--- src/rtl/bcd_rtc_counter.sv ---
// BCD time-of-day counter (HH:MM:SS) with a 1 Hz prescaler, 12/24-hour display and validated time load.
// Define ALARM_EN to add the alarm compare (alarm_time, alarm_arm, alarm_hit).
module bcd_rtc_counter #(
    parameter int CLK_FREQ = 50000000,
    parameter int CNT_W    = 32
) (
    input  logic        clk,
    input  logic        rst_n,
    input  logic        clc,
    input  logic        run,
    input  logic        sec_up,
    input  logic        min_up,
    input  logic        hour_up,
    input  logic        mode_12h,
    input  logic        load,
    input  logic [23:0] load_time,
`ifdef ALARM_EN
    input  logic [23:0] alarm_time,
    input  logic        alarm_arm,
    output logic        alarm_hit,
`endif
    output logic [23:0] clock_time,
    output logic        pm,
    output logic        sec_tick,
    output logic        load_err
);

    localparam logic [CNT_W-1:0] TERM_CNT = CNT_W'(CLK_FREQ - 1);

    logic [CNT_W-1:0] cnt_q, cnt_n;
    logic [7:0]       sec_q, sec_n;
    logic [7:0]       min_q, min_n;
    logic [7:0]       hour_q, hour_n;
    logic             term;
    logic             load_ok;
    logic             err_n;
    logic             tick_apply;
    logic             any_set;
    logic [7:0]       hour_disp;

    function automatic logic [7:0] inc_60(input logic [7:0] v);
        logic [7:0] r;
        if (v[3:0] == 4'd9) begin
            r = (v[7:4] == 4'd5) ? 8'h00 : {v[7:4] + 4'd1, 4'd0};
        end else begin
            r = {v[7:4], v[3:0] + 4'd1};
        end
        return r;
    endfunction

    function automatic logic [7:0] inc_24(input logic [7:0] v);
        logic [7:0] r;
        if (v == 8'h23) begin
            r = 8'h00;
        end else if (v[3:0] == 4'd9) begin
            r = {v[7:4] + 4'd1, 4'd0};
        end else begin
            r = {v[7:4], v[3:0] + 4'd1};
        end
        return r;
    endfunction

    function automatic logic ok_60(input logic [7:0] v);
        return (v[7:4] <= 4'd5) && (v[3:0] <= 4'd9);
    endfunction

    function automatic logic ok_24(input logic [7:0] v);
        return (v[3:0] <= 4'd9) &&
               ((v[7:4] <= 4'd1) || ((v[7:4] == 4'd2) && (v[3:0] <= 4'd3)));
    endfunction

    assign term    = run && (cnt_q == TERM_CNT);
    assign load_ok = ok_24(load_time[23:16]) && ok_60(load_time[15:8]) && ok_60(load_time[7:0]);
    assign any_set = sec_up || min_up || hour_up;

    // Prescaler: a rejected load does not restart the second.
    always_comb begin
        cnt_n = cnt_q;
        if (clc || (load && load_ok) || sec_up) begin
            cnt_n = '0;
        end else if (run) begin
            cnt_n = term ? '0 : cnt_q + CNT_W'(1);
        end
    end

    always_comb begin
        sec_n      = sec_q;
        min_n      = min_q;
        hour_n     = hour_q;
        err_n      = 1'b0;
        tick_apply = 1'b0;
        if (clc) begin
            sec_n  = 8'h00;
            min_n  = 8'h00;
            hour_n = 8'h00;
        end else if (load) begin
            if (load_ok) begin
                hour_n = load_time[23:16];
                min_n  = load_time[15:8];
                sec_n  = load_time[7:0];
            end else begin
                err_n = 1'b1;
            end
        end else if (any_set) begin
            if (sec_up)  sec_n  = inc_60(sec_q);
            if (min_up)  min_n  = inc_60(min_q);
            if (hour_up) hour_n = inc_24(hour_q);
        end else if (term) begin
            tick_apply = 1'b1;
            sec_n      = inc_60(sec_q);
            if (sec_q == 8'h59) begin
                min_n = inc_60(min_q);
                if (min_q == 8'h59) begin
                    hour_n = inc_24(hour_q);
                end
            end
        end
    end

    always_ff @(posedge clk or negedge rst_n) begin
        if (!rst_n) begin
            cnt_q    <= '0;
            sec_q    <= 8'h00;
            min_q    <= 8'h00;
            hour_q   <= 8'h00;
            sec_tick <= 1'b0;
            load_err <= 1'b0;
        end else begin
            cnt_q    <= cnt_n;
            sec_q    <= sec_n;
            min_q    <= min_n;
            hour_q   <= hour_n;
            sec_tick <= term;
            load_err <= err_n;
        end
    end

`ifdef ALARM_EN
    // Only a tick-driven arrival at the alarm time fires; load/set matches are ignored.
    always_ff @(posedge clk or negedge rst_n) begin
        if (!rst_n) begin
            alarm_hit <= 1'b0;
        end else begin
            alarm_hit <= tick_apply && alarm_arm && ({hour_n, min_n, sec_n} == alarm_time);
        end
    end
`endif

    assign pm = (hour_q[7:4] == 4'd2) || ((hour_q[7:4] == 4'd1) && (hour_q[3:0] >= 4'd2));

    // 12-hour hour mapping done digit-wise: 13..19 -> 01..07, 20..21 -> 08..09, 22..23 -> 10..11.
    always_comb begin
        hour_disp = hour_q;
        if (mode_12h) begin
            if (hour_q == 8'h00) begin
                hour_disp = 8'h12;
            end else if (hour_q[7:4] == 4'd1 && hour_q[3:0] >= 4'd3) begin
                hour_disp = {4'd0, hour_q[3:0] - 4'd2};
            end else if (hour_q[7:4] == 4'd2) begin
                if (hour_q[3:0] <= 4'd1) begin
                    hour_disp = {4'd0, hour_q[3:0] + 4'd8};
                end else begin
                    hour_disp = {4'd1, hour_q[3:0] - 4'd2};
                end
            end
        end
    end

    assign clock_time = {hour_disp, min_q, sec_q};

endmodule

--- config.mk ---
export PLATFORM = asap7
export DESIGN_NAME = bcd_rtc_counter
export DESIGN_NICKNAME = d
export VERILOG_FILES = /design/src/rtl/bcd_rtc_counter.sv
export SDC_FILE = /design/constraint.sdc
export NUM_CORES = 1
export LEC_CHECK = 0
export BUFFER_PORTS_ARGS = -buffer_cell BUFx4_ASAP7_75t_R
export CAP_MARGIN = 10
export CORE_ASPECT_RATIO = 0.8
export CORE_UTILIZATION = 39
export CORNER = TC
export DETAILED_ROUTE_END_ITERATION = 6
export HOLD_SLACK_MARGIN = 5.0
export PLACE_DENSITY = 0.69
export SETUP_SLACK_MARGIN = 15.0
export SKIP_CTS_REPAIR_TIMING = 1
export SYNTH_ARGS = -nofsm -noshare
export SYNTH_HDL_FRONTEND = slang
export SYNTH_SLANG_ARGS = --single-unit
export TNS_END_PERCENT = 100
--- constraint.sdc ---
# times in ps, capacitances in fF
create_clock -name clk -period 790 [get_ports clk]
set_clock_uncertainty 10 [all_clocks]
set_input_delay 0 -clock clk [delete_from_list [all_inputs] [get_ports clk]]
set_output_delay 0 -clock clk [all_outputs]
set_load 10 [all_outputs]
======== Yosys cells after proc, flatten, opt, wreduce, memory -nomap -nowiden ========
Index checks and enable logic that the tools add are counted.
word-level totals
  bits in registers ....................... 58
  bits in latches ......................... 0
  bits in writable memories ............... 0
  memory bits (read-only) ................. 0
  input bits .............................. 33
  output and inout bits ................... 27
  word-level logic and storage cells ...... 103
  memories kept ........................... 0
cells by class
  add/sub/neg operators ................... 9
  $mul .................................... 0
  divide/modulo/power cells ............... 0
  magnitude comparators ................... 10
  equal/unequal tests ..................... 16
  shifts and indexed selects .............. 0
  mux-type cells .......................... 38
  bitwise operators ....................... 0
  reduce and logical (&&, ||, !) cells .... 24
operator list
  kind                                                    count
  2-to-1 mux 8 bit                                        31
  2-to-1 mux 32 bit                                       3
  adder 32 x 1 -> 32 bit (second input constant)          1
  equality test 32 x 26 -> 1 bit (second input constant)  1
  adder 4 x 1 -> 4 bit (second input constant)            6
  equality test 8 x 7 -> 1 bit (second input constant)    2
  equality test 4 bit (second input constant)             3
  <= comparator 4 bit (second input constant)             3
  inequality test 4 bit (second input constant)           3
  nonzero test 4 bit                                      3
  logical AND 1 bit                                       10
  equality test 4 x 2 -> 1 bit (second input constant)    2
  equality test 4 x 3 -> 1 bit (second input constant)    2
  equality test 8 x 6 -> 1 bit (second input constant)    1
  >= comparator 4 x 2 -> 1 bit (second input constant)    2
  <= comparator 4 x 1 -> 1 bit (second input constant)    2
  <= comparator 4 x 3 -> 1 bit (second input constant)    2
  zero test 8 bit                                         1
  logical OR 1 bit                                        6
  2-to-1 mux 5 bit                                        1
  AND reduction 5 bit                                     1
  adder 4 bit (second input constant)                     1
  equality test 4 x 1 -> 1 bit (second input constant)    1
  <= comparator 4 x 2 -> 1 bit (second input constant)    1
  6 further kinds                                         8

======== Logic depth before layout (Yosys ltp) ========
Gate-level depths: netlist (run 1).
  depth in word-level cells ............... 10
  mapped depth ............................ 9
  gate-level depth less buffers ........... 7

======== Least setup slack after synthesis (run 1) ========
Ideal clock, no wire load.
  kind .................................... flip-flop to flip-flop
  start ................................... register cnt_q[22]
  end ..................................... register sec_q[7]
  library setup time ...................... 18.9 ps
  arrival ................................. 326.8 ps
  data required time ...................... 761.1 ps
  slack ................................... 434.3 ps
  stages on the path, launching flop included .. 8
  path buffers ............................ 1
  cell sequence ........................... DFFASRHQNx1 > OR4x1 > OR5x1 > OR4x2 > AOI211x1 > BUFx6f > AO21x1 > OA21x2
on the way
  word-level cells in the longest chain between the ends .. 4
RTL lines
  element                               RTL line  text
  from (decl)                           30        logic [CNT_W-1:0] cnt_q, cnt_n;
  from (signal assigned)                129       cnt_q <= cnt_n;
  equality test 32 x 26 -> 1 bit        72        assign term = run && (cnt_q == TERM_CNT);
  logical AND 1 bit                     72
  nonzero test 4 bit (no source line)   --
  AND reduction 3 bit (no source line)  --
  to (signal assigned)                  130       sec_q <= sec_n;
  to (decl)                             31        logic [7:0] sec_q, sec_n;
Every way passes these cells.
A chain may end at the register's enable or synchronous reset.

======== Final worst setup path (run 1) ========
Same ends and word-level chain as after synthesis.

==> summary.txt, run 1 <==
Detailed routing
  – DR WL/cell: ~2.0 µm
  – Overall routed net length: between 1000 and 1500 µm
  – Via Count: 4914
  – Drt initial violations: 163
  – Antenna Nets Post-Route: 0
  – DR vias/cell: 7.258
  – Pre-antenna DRT Iters: 4
  – Remaining DRCs: 0

Floorplanning
  – I/O pin total: 60
  – Core ar.: between 100 and 150 µm²
  – Die X: 15.64 µm
  – Total Die Area: 201.9 µm²
  – Initial cell density of the core: 39.48%
  – Row count: 40
  – Height of the die: 12.91 µm

Hold path
  – Hold WC Path Type: input pin to flop
  – Min-Delay Endpoint: sec_q[1]$_DFFE_PN0P_
  – Hold Path Cell Cnt: 5
  – Hold Startpoint: load_time[1]

Worst setup path
  – Reg2reg setup slack: 378 ps
  – Worst r2r dst: sec_q[7]$_DFFE_PN0P_
  – Max FO, Critical Path: 13
  – Setup crit start: cnt_q[22]$_DFFE_PN0P_
  – Critical path launch point type: flop
  – CP required: 824 ps
  – WS Path Type: flop to flop
  – Crit path DAT: 446 ps
  – Worst Setup End Kind: flop
  – R2R Path Start: cnt_q[22]$_DFFE_PN0P_
  – R2R depth: 6

Clocking
  – CTS tree: built
  – Clock tree buffer depth: 2
  – Cts bufs inserted: 9
  – Skew-Pair Late Insertion Delay: about 63 ps
  – Num Clock Sinks: 58
  – Clock root cell: BUFx4
  – CTS clk-pin slew, worst paths: between 20 and 25 ps
  – # H-tree levels: 3

Outcome
  – Status: complete, no violations

Placement
  – Post-DP HPWL: 961.5 µm
  – Gpl congestion: 0.5991
  – Port bufs: 59
  – Post-Place Setup Slack: 374.6 ps
  – Placed inst area: 67.16 µm²

Logic synthesis
  – Asr flop ratio synth: 100.0%
  – Post-synth top cells: DFFASRHQNx1 (58), INVx1 (43), OR3x1 (38)
  – YS warnings: 1
  – Cell Area, Synth: 58.03 µm²
  – Syn Area/Cell: 0.1349 µm²
  – Area share of the largest cell type after synthesis: 37.89%
  – Cells after Synth: 430
  – Top post-synthesis cells by area: DFFASRHQNx1 (38%), OR3x1 (5.7%), XOR2x2 (5.0%)
  – Post-synthesis sequential area ratio: 37.89%
  – Leading area contributor after synthesis: DFFASRHQNx1
  – Flops & latches, synth: 58
  – Unique masters post-synth: 35
  – Post-synth top flop: DFFASRHQNx1
  – Most frequent cell after synthesis: DFFASRHQNx1

Final layout
  – Share of cells above drive strength 1: 36.85%
  – FF+latch area: 21.99 µm²
  – Fin area: around 73 µm²
  – Antenna cells: 0
  – Fill cells: 748
  – Area Overhead vs Synth: 26.56%
  – Net count reported at finish: 626
  – Multi-input combinational cell area: between 30 and 40 µm²

Global route
  – GR Overflow Total: 0
  – GR Util All Layers: 7.939%
  – First-pass GRT wire length: 2071 µm
  – Vias in the first global route: 4258
  – Largest net degree at the start of global routing: between 50 and 60

STA
  – Period utilization: 52.14%
  – Final hold vios: 0
  – Worst Tran Pin Value: between 150 and 200 ps
  – Setup TNS: 0 ps
  – Final count of pins violating max slew: 0
  – RSZ-0062 raised after global routing: no
  – Final setup margin: 378.1 ps
  – Min Tclk post-route: between 400 and 500 ps
  – Max_slew headroom: 48.75%
  – Final setup viols: 0
  – Peak Freq: roughly 2400 MHz
  – WHS: roughly 6.9 ps

Power
  – Power per cell area: 3174 nW/µm²
  – Leak Pwr: about 55 nW
  – Worst ir drop on vdd: 0.9299 mV

Flow run
  – Max-cap violations: 0
-- through the flow --
stage | util (%) | power (W) | instances
2_1_floorplan | - | 0.0001300 | 487
3_3_place_gp | 45.69 | 0.0001491 | 605
3_5_place_dp | 45.69 | 0.0001496 | 605
4_1_cts | 47.07 | 0.0002281 | 620
5_1_grt | 49.97 | 0.0002399 | 677
6_report | 49.97 | 0.0002331 | 677
-- worst max-delay path, cell delays in order, from the launching register on --
cell and delay (ps):
DFFASRHQNx1 80, OR4x1 52, OR5x1 49, OR4x2 57
AOI211x1 80, AO21x1 39, OA21x2 23
-- where the power goes --
| part | internal, W | switching, W | total [W] |
|---|---|---|---|
| Clock | 0.0000477 | 0.0000316 | 0.0000793 |
| Sequential | 0.0000610 | 0.00000830 | 0.0000693 |
| Combinational | 0.0000343 | 0.0000502 | 0.0000845 |
| Total | 0.000143 | 0.0000901 | 0.000233 |
-- registers in the layout (all words and copies together), names as in the netlist --
| signal | flops |
|---|---|
| cnt_q | 32 |
| hour_q | 8 |
| min_q | 8 |
| sec_q | 8 |
| load_err | 1 |
| sec_tick | 1 |
-- layout make-up --
cell class	instances	share of cell area (%)
clock buffers	15	2.760
inverters	44	2.640
multi-input cells	306	44.03
flip-flops and latches	58	29.94
well taps	80	3.176
tie cells	58	3.454
repair buffers	116	14.00
-- cells by family after synthesis --
family          Yosys count  share of synthesized area, %
other cells               1                       0.07538
simple gates            183                         29.07
flops                    58                         37.89
buf+inv                  65                         6.307
compound gates          100                         20.30
xor+xnor                 23                         6.357
-- cell usage in the layout, fill, tap and decap left out, types with 12 or more instances in the layout --
master       synthesis  layout
AND2x2              28      28
AND3x1              28      28
AND4x1              12      12
AO21x1              20      20
AO32x1              16      16
BUFx2               18      56
BUFx4                0      68
DFFASRHQNx1         58      58
INVx1               43      43
NAND2x1             24      24
NOR2x1              13      13
OA21x2              15      15
OAI21x1             17      17
OR3x1               38      38
OR4x1               16      16
TIEHIx1              1      58
XOR2x2              18      18
-- routing by layer --
metal / vias up / wire length [µm] / global-route usage [%]
M2: 2727 / 534 / 19.58
M3: 317 / 638 / 14.64
M6: 0 / 0 / 0
M7: - / 0 / 0
M4: 58 / 132 / 2.179
M1: 1812 / - / -
M5: 0 / 47 / 2.692
-- how the worst max path moves through the flow --
stage	endpoint	slack [ps]
after global routing	sec_q[5]$_DFFE_PN0P_	366
after CTS	sec_q[7]$_DFFE_PN0P_	379
after detailed placement	sec_q[5]$_DFFE_PN0P_	375
final	sec_q[7]$_DFFE_PN0P_	378
after global placement	sec_q[5]$_DFFE_PN0P_	385
after floorplan	sec_q[7]$_DFFE_PN0P_	434
No activity file was read; power rests on OpenSTA's default activity.
==> run 2, diff against run 1 <==
PLACE_DENSITY = 0.72   (was 0.69)
clock period = 340 ps   (was 790 ps; I/O delays follow)
==> summary.txt, run 2 (synthesis gave the netlist of run 1 again) <==
Final layout
  – Commonest non-fill, non-tap cell in the layout: BUFx4
  – Fill cells: 740 (-1.1%)
  – Share of cells above drive strength 1: 44.66% (+7.8 points)
  – Most frequent cells in the layout: BUFx4 (65), BUFx3 (63), BUFx2 (58), DFFASRHQNx1 (58), TIEHIx1 (58)
  – FF+latch area: 21.99 µm² (unchanged)
  – Net count reported at finish: 693 (+11%)
  – Area Overhead vs Synth: 38.14%
  – Multi-input combinational cell area: 32.83 µm² (+1.5%)
  – Largest Register: cnt_q
  – Max FFs per register: 32 (unchanged)
  – Antenna cells: 0 (unchanged)

Worst setup path
  – Crit path DAT: 330 ps (-116 ps)
  – WS Path Type: flop to primary output
  – CP required: 330 ps (-494 ps)
  – Critical path launch point type: flop
  – R2R depth: 7 (+1)
  – Max FO, Critical Path: 6 (-7)
  – Worst Setup End Kind: primary output

Floorplanning
  – Die X: 15.64 µm (unchanged)
  – I/O pin total: 60 (unchanged)
  – Height of the die: 12.91 µm (unchanged)
  – Core ar.: 147.0 µm² (unchanged)
  – Row count: 40 (unchanged)
  – Initial cell density of the core: 39.48% (unchanged)
  – Total Die Area: 201.9 µm² (unchanged)

Global route
  – M3 Use GR: 14.21% (-0.43 points)
  – Busiest layer in global routing: M2
  – GR Layer Usage M4: 2.199% (+0.019 points)
  – Vias in the first global route: 4335 (+1.8%)
  – GR Overflow Total: 0 (unchanged)
  – GR Util All Layers: 7.911% (-0.028 points)
  – First-pass GRT wire length: 2081 µm (+0.48%)
  – Global Route M2 Usage: 19.98% (+0.40 points)
  – Largest net degree at the start of global routing: 59 (unchanged)

Placement
  – Port bufs: 59 (unchanged)
  – Post-DP HPWL: 1008 µm (+4.8%)
  – Gpl congestion: 0.5839 (-2.5%)

Detailed routing
  – DR WL/cell: 1.847 µm (-7.6%)
  – Pre-antenna DRT Iters: 3 (-1)
  – Drt initial violations: 136 (-17%)
  – Via Count: 5182 (+5.5%)
  – Antenna Nets Post-Route: 0 (unchanged)
  – Remaining DRCs: 0 (unchanged)
  – DR vias/cell: 6.956 (-4.2%)
  – Overall routed net length: 1376 µm (+1.7%)

Outcome
  – Failing checks: negative setup slack
  – Status: finished with violations

STA
  – Final setup margin: -0.4617 ps (-378.6 ps)
  – Period utilization: 100.1%
  – Final count of pins violating max slew: 0 (unchanged)
  – Peak Freq: 2937 MHz
  – Final setup viols: 2 (+2)
  – Worst Tran Pin Value: 94.76 ps (-69.25 ps)
  – WHS: 2.399 ps (-4.523 ps)
  – Min Tclk post-route: 340.5 ps
  – RSZ-0062 raised after global routing: yes
  – Final hold vios: 0 (unchanged)
  – Setup TNS: -0.5126 ps (-0.5126 ps)
  – Max_slew headroom: 70.39% (+22 points)

Clocking
  – Num Clock Sinks: 58 (unchanged)
  – Clock tree buffer depth: 2 (unchanged)
  – Skew-Pair Late Insertion Delay: 62 ps (about the same)
  – CTS tree: built
  – CTS clk-pin slew, worst paths: 21 ps (about the same)
  – Cts bufs inserted: 9 (unchanged)
  – # H-tree levels: 3 (unchanged)
  – Clock root cell: BUFx4

Power
  – Worst ir drop on vdd: 2.488 mV (+170%)
  – Power Total: 0.0005535 W (+140%)
  – Power per cell area: 6905 nW/µm² (+120%)
  – Leak Pwr: 68.68 nW (+25%)

Flow run
  – Max-cap violations: 0 (unchanged)

Hold path
  – Hold WC Path Type: input pin to async pin
[run 2: cell types whose count changed in the layout (fill, tap and decap cells not counted), moves of 2 or more]
cell,previous run,this run
AND2x4,0,3
NAND2x2,0,4
INVx2,1,3
BUFx3,0,63
NAND2x1,24,20
BUFx2,56,58
INVx1,43,41
BUFx6f,0,7
AND2x2,28,25
BUFx4,68,65
[run 2: through the flow]
step	std cells	util [%]	setup slack [ps]	area [µm²]
floorplan	487	-	-11.14	60.55
global placement	651	48.53	2.484	71.33
detailed placement	651	48.53	-0.5970	71.33
CTS	667	49.89	-22.66	73.32
global route	745	54.54	-8.245	80.16
finish	745	54.54	-0.4617	80.16
[run 2: power by group]
group          total [W]  switching (W)  internal [W]
Combinational   0.000219       0.000127     0.0000926
Clock           0.000179      0.0000720      0.000107
Sequential      0.000156      0.0000140      0.000142
Total           0.000553       0.000212      0.000341
[run 2: cell type report]
| class | instances | share of cell area [%] |
|---|---|---|
| Clock buffer | 16 | 2.492 |
| Tap cell | 80 | 2.910 |
| Multi-Input combinational cell | 306 | 40.96 |
| Inverter | 44 | 2.455 |
| Tie cell | 58 | 3.165 |
| Timing Repair Buffer | 183 | 20.59 |
| Sequential cell | 58 | 27.43 |
[run 2: critical path, cell delays in order (launching register included)]
cell         delay [ps]
DFFASRHQNx1          79
OA21x2               32
OR5x1                56
OAI21x1              18
AND2x2               24
XNOR2x2              35
BUFx6f               23
[run 2: path summary, 6_finish.rpt]
path / from / end / slack [ps]
min in group clk: load_time[21] / hour_q[5]$_DFFE_PN0P_ / 7
min reg2reg: cnt_q[3]$_DFFE_PN0P_ / cnt_q[3]$_DFFE_PN0P_ / 60
max reg2reg: cnt_q[14]$_DFFE_PN0P_ / sec_q[7]$_DFFE_PN0P_ / -0.05
max: hour_q[1]$_DFFE_PN0P_ / clock_time[19] / -0.5
min: rst_n / sec_tick$_DFF_PN0_ / 2
max in group asynchronous: rst_n / cnt_q[2]$_DFFE_PN0P_ / 281
[run 2: layer usage]
layer	part of all wire [%]	wire, µm	vias to the layer above
M5	3.4	47	0
M3	47	640	365
M2	38	529	2825
M4	12	159	45
M6	0	0	0
M1	-	-	1947
M7	0	0	-
==> run 3, diff against run 2 <==
PLACE_DENSITY = not set   (was 0.72)
SETUP_SLACK_MARGIN = 10.0   (was 15.0)
==> summary.txt, run 3 (synthesis gave the netlist of run 1 again) <==
Final layout
  – Area Overhead vs Synth: 39.70%
  – Share of cells above drive strength 1: 45.81% (+1.2 points)
  – Max FFs per register: 32 (unchanged)
  – Final Util: 55.16% (+0.62 points)
  – Commonest non-fill, non-tap cell in the layout: BUFx2
  – Largest Register: cnt_q
  – Antenna cells: 0 (unchanged)
  – Net count reported at finish: 709 (+2.3%)
  – Most frequent cells in the layout: BUFx2 (70), BUFx3 (66), BUFx4 (65)
  – Fin cells: 761 (+2.1%)

STA
  – WHS: 8.517 ps (+6.118 ps)
  – Final count of pins violating max slew: 0 (unchanged)
  – Worst Tran Pin Value: 96.09 ps (+1.323 ps)
  – Max_slew headroom: 69.97% (-0.41 points)
  – Final setup viols: 2 (unchanged)
  – Final setup margin: -13.05 ps (-12.58 ps)
  – Final hold vios: 0 (unchanged)
  – Setup TNS: -17.52 ps (-17.01 ps)
  – Period utilization: 103.8% (+3.7 points)
  – Min Tclk post-route: 353.0 ps (+12.58 ps)
  – Peak Freq: 2832 MHz (-3.6%)
  – RSZ-0062 raised after global routing: yes

Floorplanning
  – Height of the die: 12.91 µm (unchanged)
  – Die X: 15.64 µm (unchanged)
  – Initial cell density of the core: 39.48% (unchanged)
  – I/O pin total: 60 (unchanged)
  – Total Die Area: 201.9 µm² (unchanged)
  – Row count: 40 (unchanged)
  – Core ar.: 147.0 µm² (unchanged)

Clocking
  – Cts bufs inserted: 9 (unchanged)
  – Clock tree buffer depth: 2 (unchanged)
  – Num Clock Sinks: 58 (unchanged)
  – Skew-Pair Late Insertion Delay: 63 ps (about the same)
  – Clock root cell: BUFx4
  – CTS tree: built
  – # H-tree levels: 3 (unchanged)
  – CTS clk-pin slew, worst paths: 21 ps (about the same)

Worst setup path
  – CP required: 330 ps (about the same)
  – Worst Setup End Kind: primary output
  – Max FO, Critical Path: 4 (-2)
  – Slowest-stage cell, CP: DFFASRHQNx1
  – Crit path DAT: 343 ps (+13 ps)
  – Biggest cell delay along the critical path: 73 ps (-5 ps)
  – Critical Path, Cell by Cell: AND2x4, OA21x2, OR5x1, OAI21x1, AND2x2, XNOR2x2, BUFx6f
  – WS Path Type: flop to primary output
  – Critical path launch point type: flop

Detailed routing
  – DR WL M4: 150 µm (-5.7%)
  – Pre-antenna DRT Iters: 4 (+1)
  – Drt initial violations: 115 (-15%)
  – DR vias/cell: 6.882 (-1.1%)
  – Antenna Nets Post-Route: 0 (unchanged)
  – WL M2: 553 µm (+4.5%)
  – Via Count: 5237 (+1.1%)
  – Max layer used: M5
  – Overall routed net length: 1424 µm (+3.5%)
  – DR WL/cell: 1.871 µm (+1.3%)
  – Remaining DRCs: 0 (unchanged)
  – M3 wire len: 672 µm (+5.0%)

Global route
  – Largest net degree at the start of global routing: 59 (unchanged)
  – First-pass GRT wire length: 2132 µm (+2.5%)
  – GR Util All Layers: 8.326% (+0.41 points)
  – GR Overflow Total: 0 (unchanged)
  – Vias in the first global route: 4357 (+0.51%)

Power
  – Register share of total power: 28.6% (+0.5 points)
  – Power Total: 0.0005459 W (-1.4%)
  – Sw Share: 40.25% (+1.9 points)
  – Clock Power Share: 30.5% (-1.8 points)
  – Gate power share: 40.9% (+1.3 points)
  – Leak Pwr: 69.83 nW (+1.7%)
  – Worst ir drop on vdd: 1.945 mV (-22%)
  – Sw power: 0.0002197 W (+3.4%)
  – Internal power: 0.0003261 W (-4.3%)
  – Power per cell area: 6734 nW/µm² (-2.5%)

Placement
  – Post-DP HPWL: 1022 µm (+1.4%)
  – Gpl congestion: 0.5612 (-3.9%)
  – Post-placement cell count: 653 (+0.31%)
  – Port bufs: 59 (unchanged)

Hold path
  – Hold WC Path Type: input pin to flop

Outcome
  – Status: finished with violations
  – Failing checks: negative setup slack

Flow run
  – Max-cap violations: 0 (unchanged)
-- run 3: cell count changes in the layout (fill, tap and decap cells not counted), sizes merged --
cell and delta:
INV +3, BUF +13
-- run 3: metrics by stage --
step,instance area (µm²),setup slack (ps)
2_1_floorplan,60.55,-11.26
3_3_place_gp,71.50,-2.455
3_5_place_dp,71.50,-5.830
4_1_cts,73.31,-44.65
5_1_grt,81.06,-23.54
6_report,81.06,-13.05
-- run 3: worst paths after layout --
kind | startpoint | endpoint | slack [ps] | depth (start not counted)
max | hour_q[2]$_DFFE_PN0P_ | clock_time[19] | -13 | 7
min | load_time[2] | sec_q[2]$_DFFE_PN0P_ | 9 | 6
max reg2reg | cnt_q[19]$_DFFE_PN0P_ | min_q[7]$_DFFE_PN0P_ | 1 | 7
min reg2reg | cnt_q[3]$_DFFE_PN0P_ | cnt_q[3]$_DFFE_PN0P_ | 61 | 2
max in group asynchronous | rst_n | sec_q[4]$_DFFE_PN0P_ | 268 | 6
min in group asynchronous | rst_n | cnt_q[6]$_DFFE_PN0P_ | 18 | 6
-- run 3: final cells by class --
type                            instances  area, µm²
Clock buffer                           13      1.575
Timing Repair Buffer                  199      17.71
Sequential cell                        58      21.99
Clock inverter                          3     0.2333
Inverter                               44      1.968
Fill cell                             815      65.90
Tie cell                               58      2.537
Tap cell                               80      2.333
Multi-Input combinational cell        306      32.72
-- run 3: routing by layer --
layer,vias to the layer above,track usage (%)
M7,-,0
M5,0,2.444
M2,2865,20.12
M4,53,3.327
M3,340,15.19
M6,0,0
M1,1979,-
-- run 3: critical path: cells and delay by family, from the launching register on --
kind / cells / cell delay (ps)
DFF: 1 / 73
AOI/OAI and AO/OA: 2 / 36
and+or+nand+nor: 3 / 112
xor gates and xnor gates: 1 / 35
buffers and inverters: 1 / 23
-- run 3: power by group through the flow --
stage / combinational, W / clock [W] / sequential (W)
6_report: 0.000223 / 0.000166 / 0.000156
5_1_grt: 0.000232 / 0.000175 / 0.000157
4_1_cts: 0.000197 / 0.000170 / 0.000156
3_5_place_dp: 0.000197 / 0 / 0.000160
3_3_place_gp: 0.000196 / 0 / 0.000160
2_1_floorplan: 0.000145 / 0 / 0.000157
